==> config.mk <==
export PLATFORM = ihp-sg13g2
export DESIGN_NAME = sonar_sched
export DESIGN_NICKNAME = d
export VERILOG_FILES = /design/src/rtl/sonar_sched.sv
export SDC_FILE = /design/constraint.sdc
export NUM_CORES = 1
export LEC_CHECK = 0
export ABC_AREA = 1
export BUFFER_PORTS_ARGS = -buffer_cell sg13g2_buf_4
export CAP_MARGIN = 30
export CORE_MARGIN = 20
export CORE_UTILIZATION = 55
export DETAILED_ROUTE_END_ITERATION = 10
export GPL_ROUTABILITY_DRIVEN = 0
export PLACE_DENSITY = 0.76
export SYNTH_ARGS = -nofsm -noshare
export SYNTH_HDL_FRONTEND = slang
export SYNTH_SLANG_ARGS = --single-unit
==> constraint.sdc <==
create_clock -name clk -period 1.6 [get_ports clk]
set_clock_uncertainty 0.05 [all_clocks]
set_input_delay 0.08 -clock clk [delete_from_list [all_inputs] [get_ports clk]]
set_output_delay 0.08 -clock clk [all_outputs]
set_load 0.005 [all_outputs]
==> src/rtl/sonar_sched.sv <==
`default_nettype none
// ============================================================================
// Module : sonar_sched
// Two-channel ultrasonic range scheduler (ch0 = pitch, ch1 = volume) sharing
// one trigger/echo-width engine. Optional SONAR_AVG_EN: 2-sample width averaging.
// Rev    : 1.0
// ============================================================================
module sonar_sched #(
  parameter int PRESC     = 100,
  parameter int TRIG_CYC  = 1000,
  parameter int TO_TICKS  = 6000,
  parameter int GAP_TICKS = 500,
  parameter int DEFAULT_W = 300
) (
  input  logic        clk,
  input  logic        reset,
  input  logic        enable,
  input  logic [1:0]  echo,
  output logic [1:0]  trig,
  output logic [12:0] width0,
  output logic [12:0] width1,
  output logic [1:0]  valid,
  output logic [1:0]  timeout,
  output logic        busy
);

  localparam int C_PW = (PRESC > 1) ? $clog2(PRESC) : 1;
  localparam int C_TW = (TRIG_CYC > 1) ? $clog2(TRIG_CYC) : 1;
  localparam int C_OW = (TO_TICKS > 1) ? $clog2(TO_TICKS) : 1;
  localparam int C_GW = (GAP_TICKS > 1) ? $clog2(GAP_TICKS) : 1;
  localparam int C_CW = (C_OW > C_GW) ? C_OW : C_GW;

  localparam logic [C_PW-1:0] C_PRESC_LAST = C_PW'(PRESC - 1);
  localparam logic [C_TW-1:0] C_TRIG_LAST  = C_TW'(TRIG_CYC - 1);
  localparam logic [C_CW-1:0] C_TO_LAST    = C_CW'(TO_TICKS - 1);
  localparam logic [C_CW-1:0] C_GAP_LAST   = C_CW'(GAP_TICKS - 1);
  localparam logic [12:0]     C_WMAX       = 13'h1FFF;
  localparam logic [12:0]     C_DEF        = 13'(DEFAULT_W);

  typedef enum logic [2:0] {
    S_IDLE = 3'd0,
    S_TRIG = 3'd1,
    S_WAIT = 3'd2,
    S_MEAS = 3'd3,
    S_TOUT = 3'd4,
    S_GAP  = 3'd5
  } state_t;

  state_t             state_q, state_d;
  logic               ch_q, ch_d;
  logic [1:0]         echo_s1_q, echo_s1_d;
  logic [1:0]         echo_s2_q, echo_s2_d;
  logic [C_PW-1:0]    presc_q, presc_d;
  logic [C_TW-1:0]    trig_cnt_q, trig_cnt_d;
  logic [C_CW-1:0]    tcnt_q, tcnt_d;
  logic               armed_q, armed_d;
  logic [12:0]        wcnt_q, wcnt_d;
  logic [1:0][12:0]   width_q, width_d;
  logic [1:0]         valid_q, valid_d;
  logic [1:0]         timeout_q, timeout_d;
`ifdef SONAR_AVG_EN
  logic [1:0][12:0]   raw_prev_q, raw_prev_d;
  logic [13:0]        w_sum;
`endif

  logic               w_e;
  logic               w_tick;
  logic               w_upd;
  logic [12:0]        w_upd_raw;

  assign w_e    = echo_s2_q[ch_q];
  assign w_tick = (presc_q == C_PRESC_LAST);

  always_comb begin
    state_d    = state_q;
    ch_d       = ch_q;
    echo_s1_d  = echo;
    echo_s2_d  = echo_s1_q;
    presc_d    = w_tick ? '0 : presc_q + 1'b1;
    trig_cnt_d = trig_cnt_q;
    tcnt_d     = tcnt_q;
    armed_d    = armed_q;
    wcnt_d     = wcnt_q;
    width_d    = width_q;
    valid_d    = 2'b00;
    timeout_d  = timeout_q;
    w_upd      = 1'b0;
    w_upd_raw  = C_DEF;
`ifdef SONAR_AVG_EN
    raw_prev_d = raw_prev_q;
    w_sum      = '0;
`endif

    case (state_q)
      S_IDLE: begin
        if (enable) state_d = S_TRIG;
      end
      S_TRIG: begin
        trig_cnt_d = trig_cnt_q + 1'b1;
        if (trig_cnt_q == C_TRIG_LAST) state_d = S_WAIT;
      end
      S_WAIT: begin
        // An echo already high on entry must first be seen low (armed).
        if (armed_q && w_e) begin
          state_d = S_MEAS;
        end else if (w_tick && (tcnt_q == C_TO_LAST)) begin
          state_d = S_TOUT;
        end else begin
          if (!w_e)   armed_d = 1'b1;
          if (w_tick) tcnt_d  = tcnt_q + 1'b1;
        end
      end
      S_MEAS: begin
        if (!w_e) begin
          w_upd             = 1'b1;
          w_upd_raw         = wcnt_q;
          timeout_d[ch_q]   = 1'b0;
          state_d           = S_GAP;
        end else if (wcnt_q == C_WMAX) begin
          state_d = S_TOUT;
        end else if (w_tick) begin
          wcnt_d = wcnt_q + 1'b1;
        end
      end
      S_TOUT: begin
        w_upd           = 1'b1;
        w_upd_raw       = C_DEF;
        timeout_d[ch_q] = 1'b1;
        state_d         = S_GAP;
      end
      S_GAP: begin
        if (w_tick && (tcnt_q == C_GAP_LAST)) begin
          ch_d    = ~ch_q;
          state_d = enable ? S_TRIG : S_IDLE;
        end else if (w_tick) begin
          tcnt_d = tcnt_q + 1'b1;
        end
      end
      default: state_d = S_IDLE;
    endcase

    if (w_upd) begin
      valid_d[ch_q] = 1'b1;
`ifdef SONAR_AVG_EN
      w_sum              = {1'b0, w_upd_raw} + {1'b0, raw_prev_q[ch_q]};
      width_d[ch_q]      = 13'(w_sum >> 1);
      raw_prev_d[ch_q]   = w_upd_raw;
`else
      width_d[ch_q]      = w_upd_raw;
`endif
    end

    // Every state starts with fresh prescaler and counters.
    if (state_d != state_q) begin
      presc_d    = '0;
      trig_cnt_d = '0;
      tcnt_d     = '0;
      armed_d    = 1'b0;
      wcnt_d     = '0;
    end
  end

  always_ff @(posedge clk or negedge reset) begin
    if (!reset) begin
      state_q    <= S_IDLE;
      ch_q       <= 1'b0;
      echo_s1_q  <= 2'b00;
      echo_s2_q  <= 2'b00;
      presc_q    <= '0;
      trig_cnt_q <= '0;
      tcnt_q     <= '0;
      armed_q    <= 1'b0;
      wcnt_q     <= '0;
      width_q    <= {C_DEF, C_DEF};
      valid_q    <= 2'b00;
      timeout_q  <= 2'b00;
`ifdef SONAR_AVG_EN
      raw_prev_q <= {C_DEF, C_DEF};
`endif
    end else begin
      state_q    <= state_d;
      ch_q       <= ch_d;
      echo_s1_q  <= echo_s1_d;
      echo_s2_q  <= echo_s2_d;
      presc_q    <= presc_d;
      trig_cnt_q <= trig_cnt_d;
      tcnt_q     <= tcnt_d;
      armed_q    <= armed_d;
      wcnt_q     <= wcnt_d;
      width_q    <= width_d;
      valid_q    <= valid_d;
      timeout_q  <= timeout_d;
`ifdef SONAR_AVG_EN
      raw_prev_q <= raw_prev_d;
`endif
    end
  end

  assign trig    = (state_q == S_TRIG) ? (ch_q ? 2'b10 : 2'b01) : 2'b00;
  assign width0  = width_q[0];
  assign width1  = width_q[1];
  assign valid   = valid_q;
  assign timeout = timeout_q;
  assign busy    = (state_q != S_IDLE);

endmodule
`default_nettype wire

==> key figures, run 1 <==
Outcome
  • Status: finished, violations left
  • Failing checks: max-fanout violations

Power and ir drop
  • Pwr Total: 0.00412 W
  • Worst VDD drop: 5.67 mV
  • Leakage Power: 295 nW
  • PwrDens: 484 nW/µm²

Logic synthesis
  • XOR/XNOR Fraction of Synth Area: 6.32%
  • Syn Area/Cell: 15.7 µm²
  • Compound-gate portion of the synthesized area: 5.61%
  • Post-synthesis simple-gate area fraction: 24.7%
  • Flops & latches, synth: 82
  • Syn nets: 458
  • Largest family of logic cells by synthesized area: simple AND/OR/NAND/NOR gates
  • Seq/Total Area, Yosys: 56.4%
  • Yosys Warn Count: 1
  • Post-synthesis cell count: 453
  • Post-synthesis mux area share: 0%
  • Synth unique cells: 21
  • Mapped cell area: 7120 µm²

Placement
  • PortBufs: 37
  • Area post-placement: 7900 µm²
  • DP HPWL: 8.92 mm

Job
  • Max cap viols: 0

Worst setup path
  • Critical path's most frequent cell: nor3_1
  • Crit path max fanout: 5
  • CP Launch Point: wcnt_q[0]$_DFFE_PN0P_
  • Origin of the critical flop-to-flop path: wcnt_q[0]$_DFFE_PN0P_
  • Crit path launch type: flop
  • Crit-path max cell delay: 0.27 ns
  • Worst Path Required: 1.77 ns
  • Reg2reg setup slack: 0.11 ns
  • Critical path capture point type: flop
  • WP data arrival: 1.65 ns
  • Critical path cell sequence: nand3_1, nor3_1, nand4_1, nor3_1, nand2_1, xor2_1, nor2_1
  • WS Path Type: flop to flop
  • Slowest CP cell: nor3_1

CTS
  • CTS clk-pin slew, worst paths: 0.04 ns
  • Root Buffer: buf_4
  • CTS H-Tree Depth: 4
  • Total CTS buffers: 17
  • Clock Sinks: 82
  • CTS tree: done
  • Clock latency on the worst-skew pair: 0.34 ns
  • Clk buf depth: 2

Global route
  • Grt ovf: 0
  • Number of global-route vias before repair: 3,175
  • Initial antenna violation count: 0
  • First-pass GRT wire length: 18.9 mm
  • Pin count of the biggest net entering global routing: 17
  • GR Util All Layers: 6.95%

Finish
  • Diode count: 0
  • Area Growth Syn to Fin: 19.6%
  • Fillers: 589
  • Post-layout util: 68.6%
  • Share of cells above drive strength 1: 12.3%
  • Design Area, Final: 8520 µm²
  • Layout Nets: 560

Drt
  • Drt wl/cell: 20.7 µm
  • Remaining DRCs: 0
  • Final WL: 11.7 mm
  • Iteration-0 DRC Markers: 99
  • Metal3 wire length: 5.23 mm
  • DRT Metal2 WL: 6.02 mm
  • Post-route ant nets: 0
  • Drt pass-1 iters: 4
  • DR vias/cell: 5.57
  • WL Metal4: 472 µm
  • Vias: 3,158

Die
  • Die W: 154 µm
  • Core area: 12,400 µm²
  • Tap cells: 0
  • Row cnt: 29
  • Boundary Pins: 38
  • Starting density of the core: 57.3%
  • Chip height: 154 µm
  • Full die area: 23,700 µm²

STA
  • Tmin final: 1.49 ns
  • Tightest Pin Transition: 0.363 ns
  • Max-fanout violation count: 1
  • Sum of negative setup slack: 0 ns
  • Final setup violation count: 0
  • Fin. max-slew vios: 0
  • Hold Slack: 0.0190 ns
  • Final number of hold-violating endpoints: 0
  • Post-route clock period utilization: 93.0%
  • Slew HR: 85.5%
  • Fmax: 0.672 GHz

Hold path
  • Min-delay src: enable
  • Hold WC Path Type: input port to flop
where the power goes:
part           switching (W)  internal, W  total (W)
registers        0.000000567      0.00275    0.00275
clock network       0.000547     0.000780    0.00133
logic              0.0000311    0.0000156  0.0000468
total               0.000579      0.00354    0.00412
registers in the layout, summed over array words and instances, names as in the netlist:
signal / flops
wcnt_q: 13
state_q: 3
timeout: 2
ch_q: 1
trig_cnt_q: 10
valid: 2
presc_q: 7
echo_s1_q: 2
width0: 13
width1: 13
tcnt_q: 13
echo_s2_q: 2
armed_q: 1
final cells by class:
cell class / count / area [µm²] / share of cell area (%)
clock buffers: 17 / 392 / 4.60
multi-input cells: 292 / 2630 / 30.8
repair buffers: 94 / 1040 / 12.2
inverters: 68 / 370 / 4.34
clock inverters: 14 / 76.2 / 0.894
flip-flops and latches: 82 / 4020 / 47.1
synthesized netlist by cell type:
| library cell | count | area, µm² |
|---|---|---|
| dfrbpq_1 | 82 | 4020 |
| xnor2_1 | 24 | 348 |
| o21ai_1 | 37 | 336 |
| nand2_2 | 1 | 10.9 |
| nor3_1 | 15 | 136 |
| and2_1 | 1 | 9.07 |
| nor2_1 | 74 | 537 |
| xor2_1 | 7 | 102 |
| nor3_2 | 1 | 16.3 |
| nand2_1 | 54 | 392 |
| nand3_1 | 45 | 408 |
| buf_4 | 1 | 14.5 |
| buf_1 | 6 | 43.5 |
| buf_2 | 2 | 18.1 |
| nor2b_1 | 6 | 54.4 |
| a21oi_1 | 7 | 63.5 |
| nand4_1 | 5 | 54.4 |
| inv_1 | 68 | 370 |
| nor2_2 | 4 | 43.5 |
| nand2b_1 | 11 | 99.8 |
| buf_8 | 2 | 47.2 |
worst paths after layout:
check,end,cells past startpoint
max,wcnt_q[10]$_DFFE_PN0P_,7
min,state_q[0]$_DFF_PN0_,5
max reg2reg,wcnt_q[10]$_DFFE_PN0P_,7
min reg2reg,echo_s2_q[0]$_DFF_PN0_,0
max in group asynchronous,width0[8]$_DFFE_PN1P_,4
min in group asynchronous,width0[0]$_DFFE_PN0P_,2
cells in the final DEF, fill, tap and decap left out, drive strengths merged:
cell	synthesis	final
nand2b	11	11
xnor2	24	24
o21ai	37	37
nor3	16	16
nor2	78	78
dlygate4sd3	0	3
dfrbpq	82	82
inv	68	82
nand4	5	5
nor2b	6	6
xor2	7	7
nand3	45	45
a21oi	7	7
buf	11	108
nand2	55	55
and2	1	1
what timing repair did:
action / CTS / global route
hold endpoints to repair: 4 / 0
setup buffers: 0 / 6
endpoints found under the setup margin: 0 / 39
hold buffers: 3 / 0
gates resized for setup: 0 / 9
metal layers:
layer / vias up / track usage (%) / share of wire, %
Metal5: - / 0 / 0
Metal4: 0 / 0 / 4.0
Metal3: 75 / 11.3 / 45
Metal2: 1372 / 17.3 / 51
Metal1: 1711 / - / -
metrics by stage:
stage               instances  worst slack [ns]
floorplan                 453             0.199
global placement          527            0.0614
detailed placement        527            0.0441
CTS                       561            0.0103
global route              567          -0.00691
finish                    567             0.113
logic make-up (layout without fill, tap and decap cells):
kind of cell | count (synthesis) | in the layout
AOI/OAI and AO/OA | 44 | 44
xor gates and xnor gates | 31 | 31
buffers and inverters | 79 | 193
DFF | 82 | 82
and+or+nand+nor | 217 | 217
critical path, delay by kind of cell (launching register included):
kind,cells,cell delay (ns)
XOR/XNOR,1,0.12
flip-flops,1,0.23
AND/OR/NAND/NOR,6,0.97
(Power assumes the default switching activity.)
==> inputs of run 2 (changes only) <==
--- a/config.mk
+++ b/config.mk
@@ -6,12 +6,13 @@
 export NUM_CORES = 1
 export LEC_CHECK = 0
 export ABC_AREA = 1
-export BUFFER_PORTS_ARGS = -buffer_cell sg13g2_buf_4
 export CAP_MARGIN = 30
 export CORE_MARGIN = 20
 export CORE_UTILIZATION = 55
 export DETAILED_ROUTE_END_ITERATION = 10
+export DONT_BUFFER_PORTS = 1
 export GPL_ROUTABILITY_DRIVEN = 0
+export HOLD_SLACK_MARGIN = 0.02
 export PLACE_DENSITY = 0.76
 export SYNTH_ARGS = -nofsm -noshare
 export SYNTH_HDL_FRONTEND = slang
==> constraint.sdc (replaced) <==
create_clock -name clk -period 1.3 [get_ports clk]
set_clock_uncertainty 0.05 [all_clocks]
set_input_delay 0.065 -clock clk [delete_from_list [all_inputs] [get_ports clk]]
set_output_delay 0.065 -clock clk [all_outputs]
set_load 0.005 [all_outputs]
==> run 2 against run 1 <==
Against the previous run: critical path depth grew 5; register-to-register slack got worse by 0.28 ns; largest cell class unchanged; the run ends with negative hold slack, max-fanout violations, negative setup slack unresolved; design area increased by 6.8%; power rose by 22%; first-iteration DRC count rose by 120%; global-route usage increased by 0.36 points.
==> key figures, run 2 (synthesis results as in run 1) <==
Outcome
  • Status: finished, violations left
  • Failing checks: negative hold slack, max-fanout violations, negative setup slack

Finish
  • Post-layout util: 73.3%
  • Share of cells above drive strength 1: 24.0%
  • Commonest non-fill, non-tap cell in the layout: buf_1
  • Reg area: 4030 µm²
  • Area Growth Syn to Fin: 27.8%
  • Multi-input gate area: 2920 µm²
  • Layout Nets: 598
  • Non-Filler Instances: 605
  • Diode count: 0
  • Most frequent cells in the layout: buf_1, dfrbpq_1, inv_1
  • Fillers: 501

Global route
  • GR Util All Layers: 7.31%
  • Pin count of the biggest net entering global routing: 83
  • Grt ovf: 0
  • First-pass GRT wire length: 20.1 mm
  • Number of global-route vias before repair: 3,310
  • Initial antenna violation count: 0

CTS
  • CTS H-Tree Depth: 4
  • Clk buf depth: 2
  • Clock latency on the worst-skew pair: 0.33 ns
  • Cts hold-fix bufs: 3
  • CTS clk-pin slew, worst paths: 0.04 ns
  • Clock Sinks: 82
  • CTS tree: done
  • Root Buffer: buf_4
  • Total CTS buffers: 17

Placement
  • Placed Cells: 544
  • DP HPWL: 8.72 mm
  • PortBufs: 0

Power and ir drop
  • Sw Pwr: 0.000685 W
  • Pwr Total: 0.00504 W
  • Leakage Power: 279 nW
  • Switching portion of total power: 13.6%
  • Worst VDD drop: 5.00 mV
  • Reg power frac: 67.2%
  • Clk network pwr share: 32.5%
  • Power Internal: 0.00435 W
  • Comb pwr share: 0.2%
  • PwrDens: 553 nW/µm²

Job
  • Max cap viols: 0

STA
  • Final critical-path setup slack: -0.170 ns
  • Final number of hold-violating endpoints: 82
  • Fmax: 0.680 GHz
  • Final setup violation count: 44
  • Hold Slack: -0.215 ns
  • Slew HR: 90.9%
  • Tightest Pin Transition: 0.229 ns
  • Tmin final: 1.47 ns
  • Unrepaired setup endpoints after global routing: true
  • Post-route clock period utilization: 113%
  • Max-fanout violation count: 1
  • Fin. max-slew vios: 0

Die
  • Tap cells: 0
  • Row cnt: 29
  • Chip height: 154 µm
  • Boundary Pins: 38
  • Core area: 12,400 µm²
  • Starting density of the core: 57.3%
  • Full die area: 23,700 µm²
  • Die W: 154 µm

Worst setup path
  • Critical path capture point type: flop
  • Worst Path Required: 1.47 ns
  • Critical path's most frequent cell: nor2_2
  • WP data arrival: 1.64 ns
  • Critical path cell sequence: nand2_1, o21ai_1, buf_2, nor2_2, nor2_2, nand2_2, nor2_2, nand4_1, nand2_2, buf_8, buf_16, nor2_2
  • Crit path max-delay family: simple AND/OR/NAND/NOR gates
  • Slowest CP cell: dfrbpq_2
  • Worst Path Buf+Inv: 3
  • Worst path depth: 12
  • Crit-path max cell delay: 0.20 ns
  • Crit path launch type: flop
  • Crit path max fanout: 8
  • WS Path Type: flop to flop
  • Reg2reg path depth: 12

Drt
  • DR vias/cell: 5.64
  • Final WL: 13.4 mm
  • Drt pass-1 iters: 4
  • Remaining DRCs: 0
  • Vias: 3,415
  • Iteration-0 DRC Markers: 217
  • Drt wl/cell: 22.2 µm
  • Post-route ant nets: 0

Hold path
  • Hold WC Path Type: input port to async pin
[run 2: final timing paths]
path	start	end	slack, ns
worst max-delay path	ch_q$_DFFE_PN0P_	tcnt_q[10]$_DFFE_PN0P_	-0.17
worst min-delay path	reset	trig_cnt_q[8]$_DFFE_PN0P_	-0.21
worst max register to register	ch_q$_DFFE_PN0P_	tcnt_q[10]$_DFFE_PN0P_	-0.17
worst min register to register	echo_s1_q[1]$_DFF_PN0_	echo_s2_q[1]$_DFF_PN0_	0.15
max in group asynchronous	reset	valid[0]$_DFF_PN0_	1.36
min in group clk	echo[0]	echo_s1_q[0]$_DFF_PN0_	0.07
[run 2: timing repair]
item / 4_1_cts / 5_1_grt
endpoints found under the hold margin: 85 / 82
setup buffers: 18 / 17
setup endpoints to repair: 58 / 76
cloned: 0 / 0
pin swaps: 21 / 22
resized for setup: 50 / 77
[run 2: layer usage]
metal   track usage, %  routed length, µm  vias to the layer above
Metal2            19.5               7340                     1516
Metal1               -                  -                     1786
Metal3            10.8               5330                      113
Metal5               0                  0                        -
Metal4               0                740                        0
[run 2: final cells by class]
type	instances	area share, %
flip-flops and latches	82	44.3
multi-input cells	292	32.1
repair buffers	132	14.2
clock buffers	17	4.31
inverters	68	4.27
clock inverters	14	0.837
[run 2: worst register-to-register path, stage by stage (launching register included)]
cell and delay, ns:
dfrbpq_2 0.20, nand2_1 0.07, o21ai_1 0.06, buf_2 0.13, nor2_2 0.05, nor2_2 0.07, nand2_2 0.06, nor2_2 0.10
nand4_1 0.19, nand2_2 0.14, buf_8 0.13, buf_16 0.08, nor2_2 0.03
[run 2: per-stage QoR]
stage,hold slack (ns),instance area (µm²),setup TNS [ns],worst slack (ns)
2_1_floorplan,0.0472,7170,-2.04,-0.0833
3_5_place_dp,0.0474,7790,-3.81,-0.134
6_report,-0.215,9100,-6.19,-0.170
5_1_grt,-0.217,9100,-10.07,-0.254
4_1_cts,-0.183,8640,-0.0881,-0.0109
3_3_place_gp,0.0474,7790,-1.10,-0.102
[run 2: power groups by stage]
stage	Combinational [W]	Sequential (W)	Clock [W]
2_1_floorplan	0.00000254	0.00342	0
3_3_place_gp	0.00000354	0.00342	0
3_5_place_dp	0.00000379	0.00342	0
4_1_cts	0.0000104	0.00338	0.00167
5_1_grt	0.0000131	0.00338	0.00178
6_report	0.0000123	0.00339	0.00164
==> inputs of run 3 (changes only) <==
--- a/config.mk
+++ b/config.mk
@@ -5,7 +5,6 @@
 export SDC_FILE = /design/constraint.sdc
 export NUM_CORES = 1
 export LEC_CHECK = 0
-export ABC_AREA = 1
 export CAP_MARGIN = 30
 export CORE_MARGIN = 20
 export CORE_UTILIZATION = 55
==> run 3 against run 2 <==
Against the previous run: the flow still finishes with violations (negative hold slack, max-fanout violations, negative setup slack); critical path depth is 5 lower; sequential share of layout area is 4.6 points higher; power is 0.11% higher; sequential power hardly changed; core utilization shrank 6.6 points; via count decreased by 12%; synthesized cell count decreased by 15%; count of clock-buffer cells in the layout stayed put; setup slack better by 0.081 ns; routed wire length down 14%; critical endpoint is now tcnt_q[11]$_DFFE_PN0P_; largest power group unchanged.
==> key figures, run 3 <==
Outcome
  • Status: finished, violations left
  • Failing checks: negative hold slack, max-fanout violations, negative setup slack

CTS
  • Cts hold-fix bufs: 3
  • CTS H-Tree Depth: 4
  • Root Buffer: buf_4
  • Total CTS buffers: 17
  • CTS clk-pin slew, worst paths: 0.03 ns
  • Clk buf depth: 2
  • Clock Sinks: 82
  • Clock latency on the worst-skew pair: 0.33 ns
  • CTS tree: done

STA
  • Fmax: 0.720 GHz
  • Post-route clock period utilization: 107%
  • Unrepaired setup endpoints after global routing: true
  • Fin. max-slew vios: 0
  • Final setup violation count: 40
  • Tightest Pin Transition: 0.248 ns
  • Tmin final: 1.39 ns
  • Final critical-path setup slack: -0.0887 ns
  • Max-fanout violation count: 1
  • Sum of negative setup slack: -2.68 ns
  • Slew HR: 90.1%
  • Final number of hold-violating endpoints: 82
  • Hold Slack: -0.214 ns

Finish
  • Diode count: 0
  • Most frequent cells in the layout: buf_1, dfrbpq_1, inv_1
  • Commonest non-fill, non-tap cell in the layout: buf_1
  • Non-Filler Instances: 512
  • Area Growth Syn to Fin: 18.1%
  • Layout Nets: 505
  • Post-layout util: 66.8%
  • Share of cells above drive strength 1: 10.5%
  • Design Area, Final: 8220 µm²

Worst setup path
  • WS Path Type: flop to flop
  • RR Endpoint: tcnt_q[11]$_DFFE_PN0P_
  • WP data arrival: 1.55 ns
  • Crit path launch type: flop
  • Reg2reg setup slack: -0.09 ns
  • Critical path capture point type: flop
  • Crit path max fanout: 8
  • CP Launch Point: tcnt_q[12]$_DFFE_PN0P_
  • Origin of the critical flop-to-flop path: tcnt_q[12]$_DFFE_PN0P_
  • Worst Path Required: 1.47 ns
  • Crit path to: tcnt_q[11]$_DFFE_PN0P_
  • Reg2reg path depth: 7

Die
  • Core area: 12,300 µm²
  • Die W: 152 µm
  • Boundary Pins: 38
  • Tap cells: 0
  • Starting density of the core: 56.5%
  • Full die area: 23,300 µm²
  • Row cnt: 29
  • Chip height: 152 µm

Power and ir drop
  • Worst VDD drop: 7.21 mV
  • Pwr Total: 0.00504 W
  • Leakage Power: 306 nW
  • PwrDens: 614 nW/µm²

Global route
  • Pin count of the biggest net entering global routing: 83
  • Number of global-route vias before repair: 2,970
  • First-pass GRT wire length: 18.6 mm
  • Initial antenna violation count: 0
  • GR Util All Layers: 6.91%
  • Grt ovf: 0

Logic synthesis
  • Post-synth top area share: 57.7%
  • Mapped cell area: 6960 µm²
  • Commonest cells in the netlist: dfrbpq_1, nor2_1, inv_1, nand2_1, xor2_1
  • Seq/Total Area, Yosys: 57.7%
  • Syn nets: 390
  • Ys flop type: dfrbpq_1
  • Area leader, netlist: dfrbpq_1
  • Synth unique cells: 27
  • Syn Area/Cell: 18.1 µm²
  • Post-synthesis cell count: 385
  • Yosys Warn Count: 1
  • Flops & latches, synth: 82
  • Synth area leaders: dfrbpq_1, nor2_1, xor2_1, xnor2_1, nand2_1
  • Top-count cell post-synth: dfrbpq_1

Drt
  • Final WL: 11.5 mm
  • DR vias/cell: 5.84
  • Remaining DRCs: 0
  • Post-route ant nets: 0
  • Drt pass-1 iters: 4
  • Drt wl/cell: 22.5 µm
  • Vias: 2,989
  • Iteration-0 DRC Markers: 157

Hold path
  • Hold WC Path Type: input port to async pin

Placement
  • DP HPWL: 8.36 mm
  • PortBufs: 0
  • Placed Cells: 471
  • Area post-placement: 7540 µm²

Job
  • Max cap viols: 0
## run 3: cell count changes after synthesis, sizes merged, moves of 4 or more
cell | previous run | this run
nand3b | 0 | 5
o21ai | 37 | 18
nor2b | 6 | 2
nand3 | 45 | 12
inv | 68 | 36
nor4 | 0 | 10
nand2 | 55 | 34
nor2 | 78 | 54
a22oi | 0 | 20
xor2 | 7 | 22
nor3 | 16 | 10
## run 3: logic make-up (layout without fill, tap and decap cells)
group,count (synthesis),count (layout),share of synthesized area [%]
XOR/XNOR,43,43,8.97
flip-flops,82,82,57.7
AO/OA/AOI/OAI,52,52,7.52
buffers and inverters,49,176,5.34
AND/OR/NAND/NOR,157,157,19.9
multiplexers,2,2,0.521
## run 3: cell type report
type / instances / area (µm²)
Clock buffer: 17 / 392
Multi-Input combinational cell: 254 / 2640
Fill cell: 564 / 4090
Timing Repair Buffer: 109 / 896
Inverter: 36 / 196
Sequential cell: 82 / 4020
Clock inverter: 14 / 76.2
## run 3: layer usage
| layer | global-route usage, % | routed length (µm) |
|---|---|---|
| Metal5 | 0 | 0 |
| Metal4 | 0 | 231 |
| Metal3 | 10.5 | 4920 |
| Metal2 | 18.0 | 6370 |
## run 3: worst min path at each step
stage,startpoint,endpoint,depth (start not counted)
floorplan,echo[0],echo_s1_q[0]$_DFF_PN0_,0
global placement,echo[0],echo_s1_q[0]$_DFF_PN0_,0
detailed placement,echo[1],echo_s1_q[1]$_DFF_PN0_,0
CTS,reset,tcnt_q[11]$_DFFE_PN0P_,0
global route,reset,tcnt_q[9]$_DFFE_PN0P_,0
finish,reset,tcnt_q[11]$_DFFE_PN0P_,0
## run 3: where the power goes
group / switching, W / internal (W)
clock network: 0.000684 / 0.000960
logic: 0.00000629 / 0.00000999
registers: 0.00000166 / 0.00338
## run 3: stage by stage
step / worst slack [ns] / hold slack [ns]
after floorplan: -0.100 / 0.0472
after global placement: -0.224 / 0.0474
after detailed placement: -0.238 / 0.0474
after CTS: -0.0973 / -0.203
after global routing: -0.204 / -0.221
final: -0.0887 / -0.214
## run 3: worst max-delay path: stages, from the launching register on
cell	delay (ns)
dfrbpq_1	0.18
or4_1	0.23
nor4_2	0.13
nand4_1	0.17
a21oi_1	0.13
a21o_2	0.20
buf_4	0.14
nor2_1	0.05
## run 3: repair_timing
item | in CTS | in global routing
hold endpoints to repair | 85 | 82
pin swaps | 3 | 14
setup endpoints to repair | 40 | 69
setup buffers | 6 | 4
gates resized for setup | 4 | 19
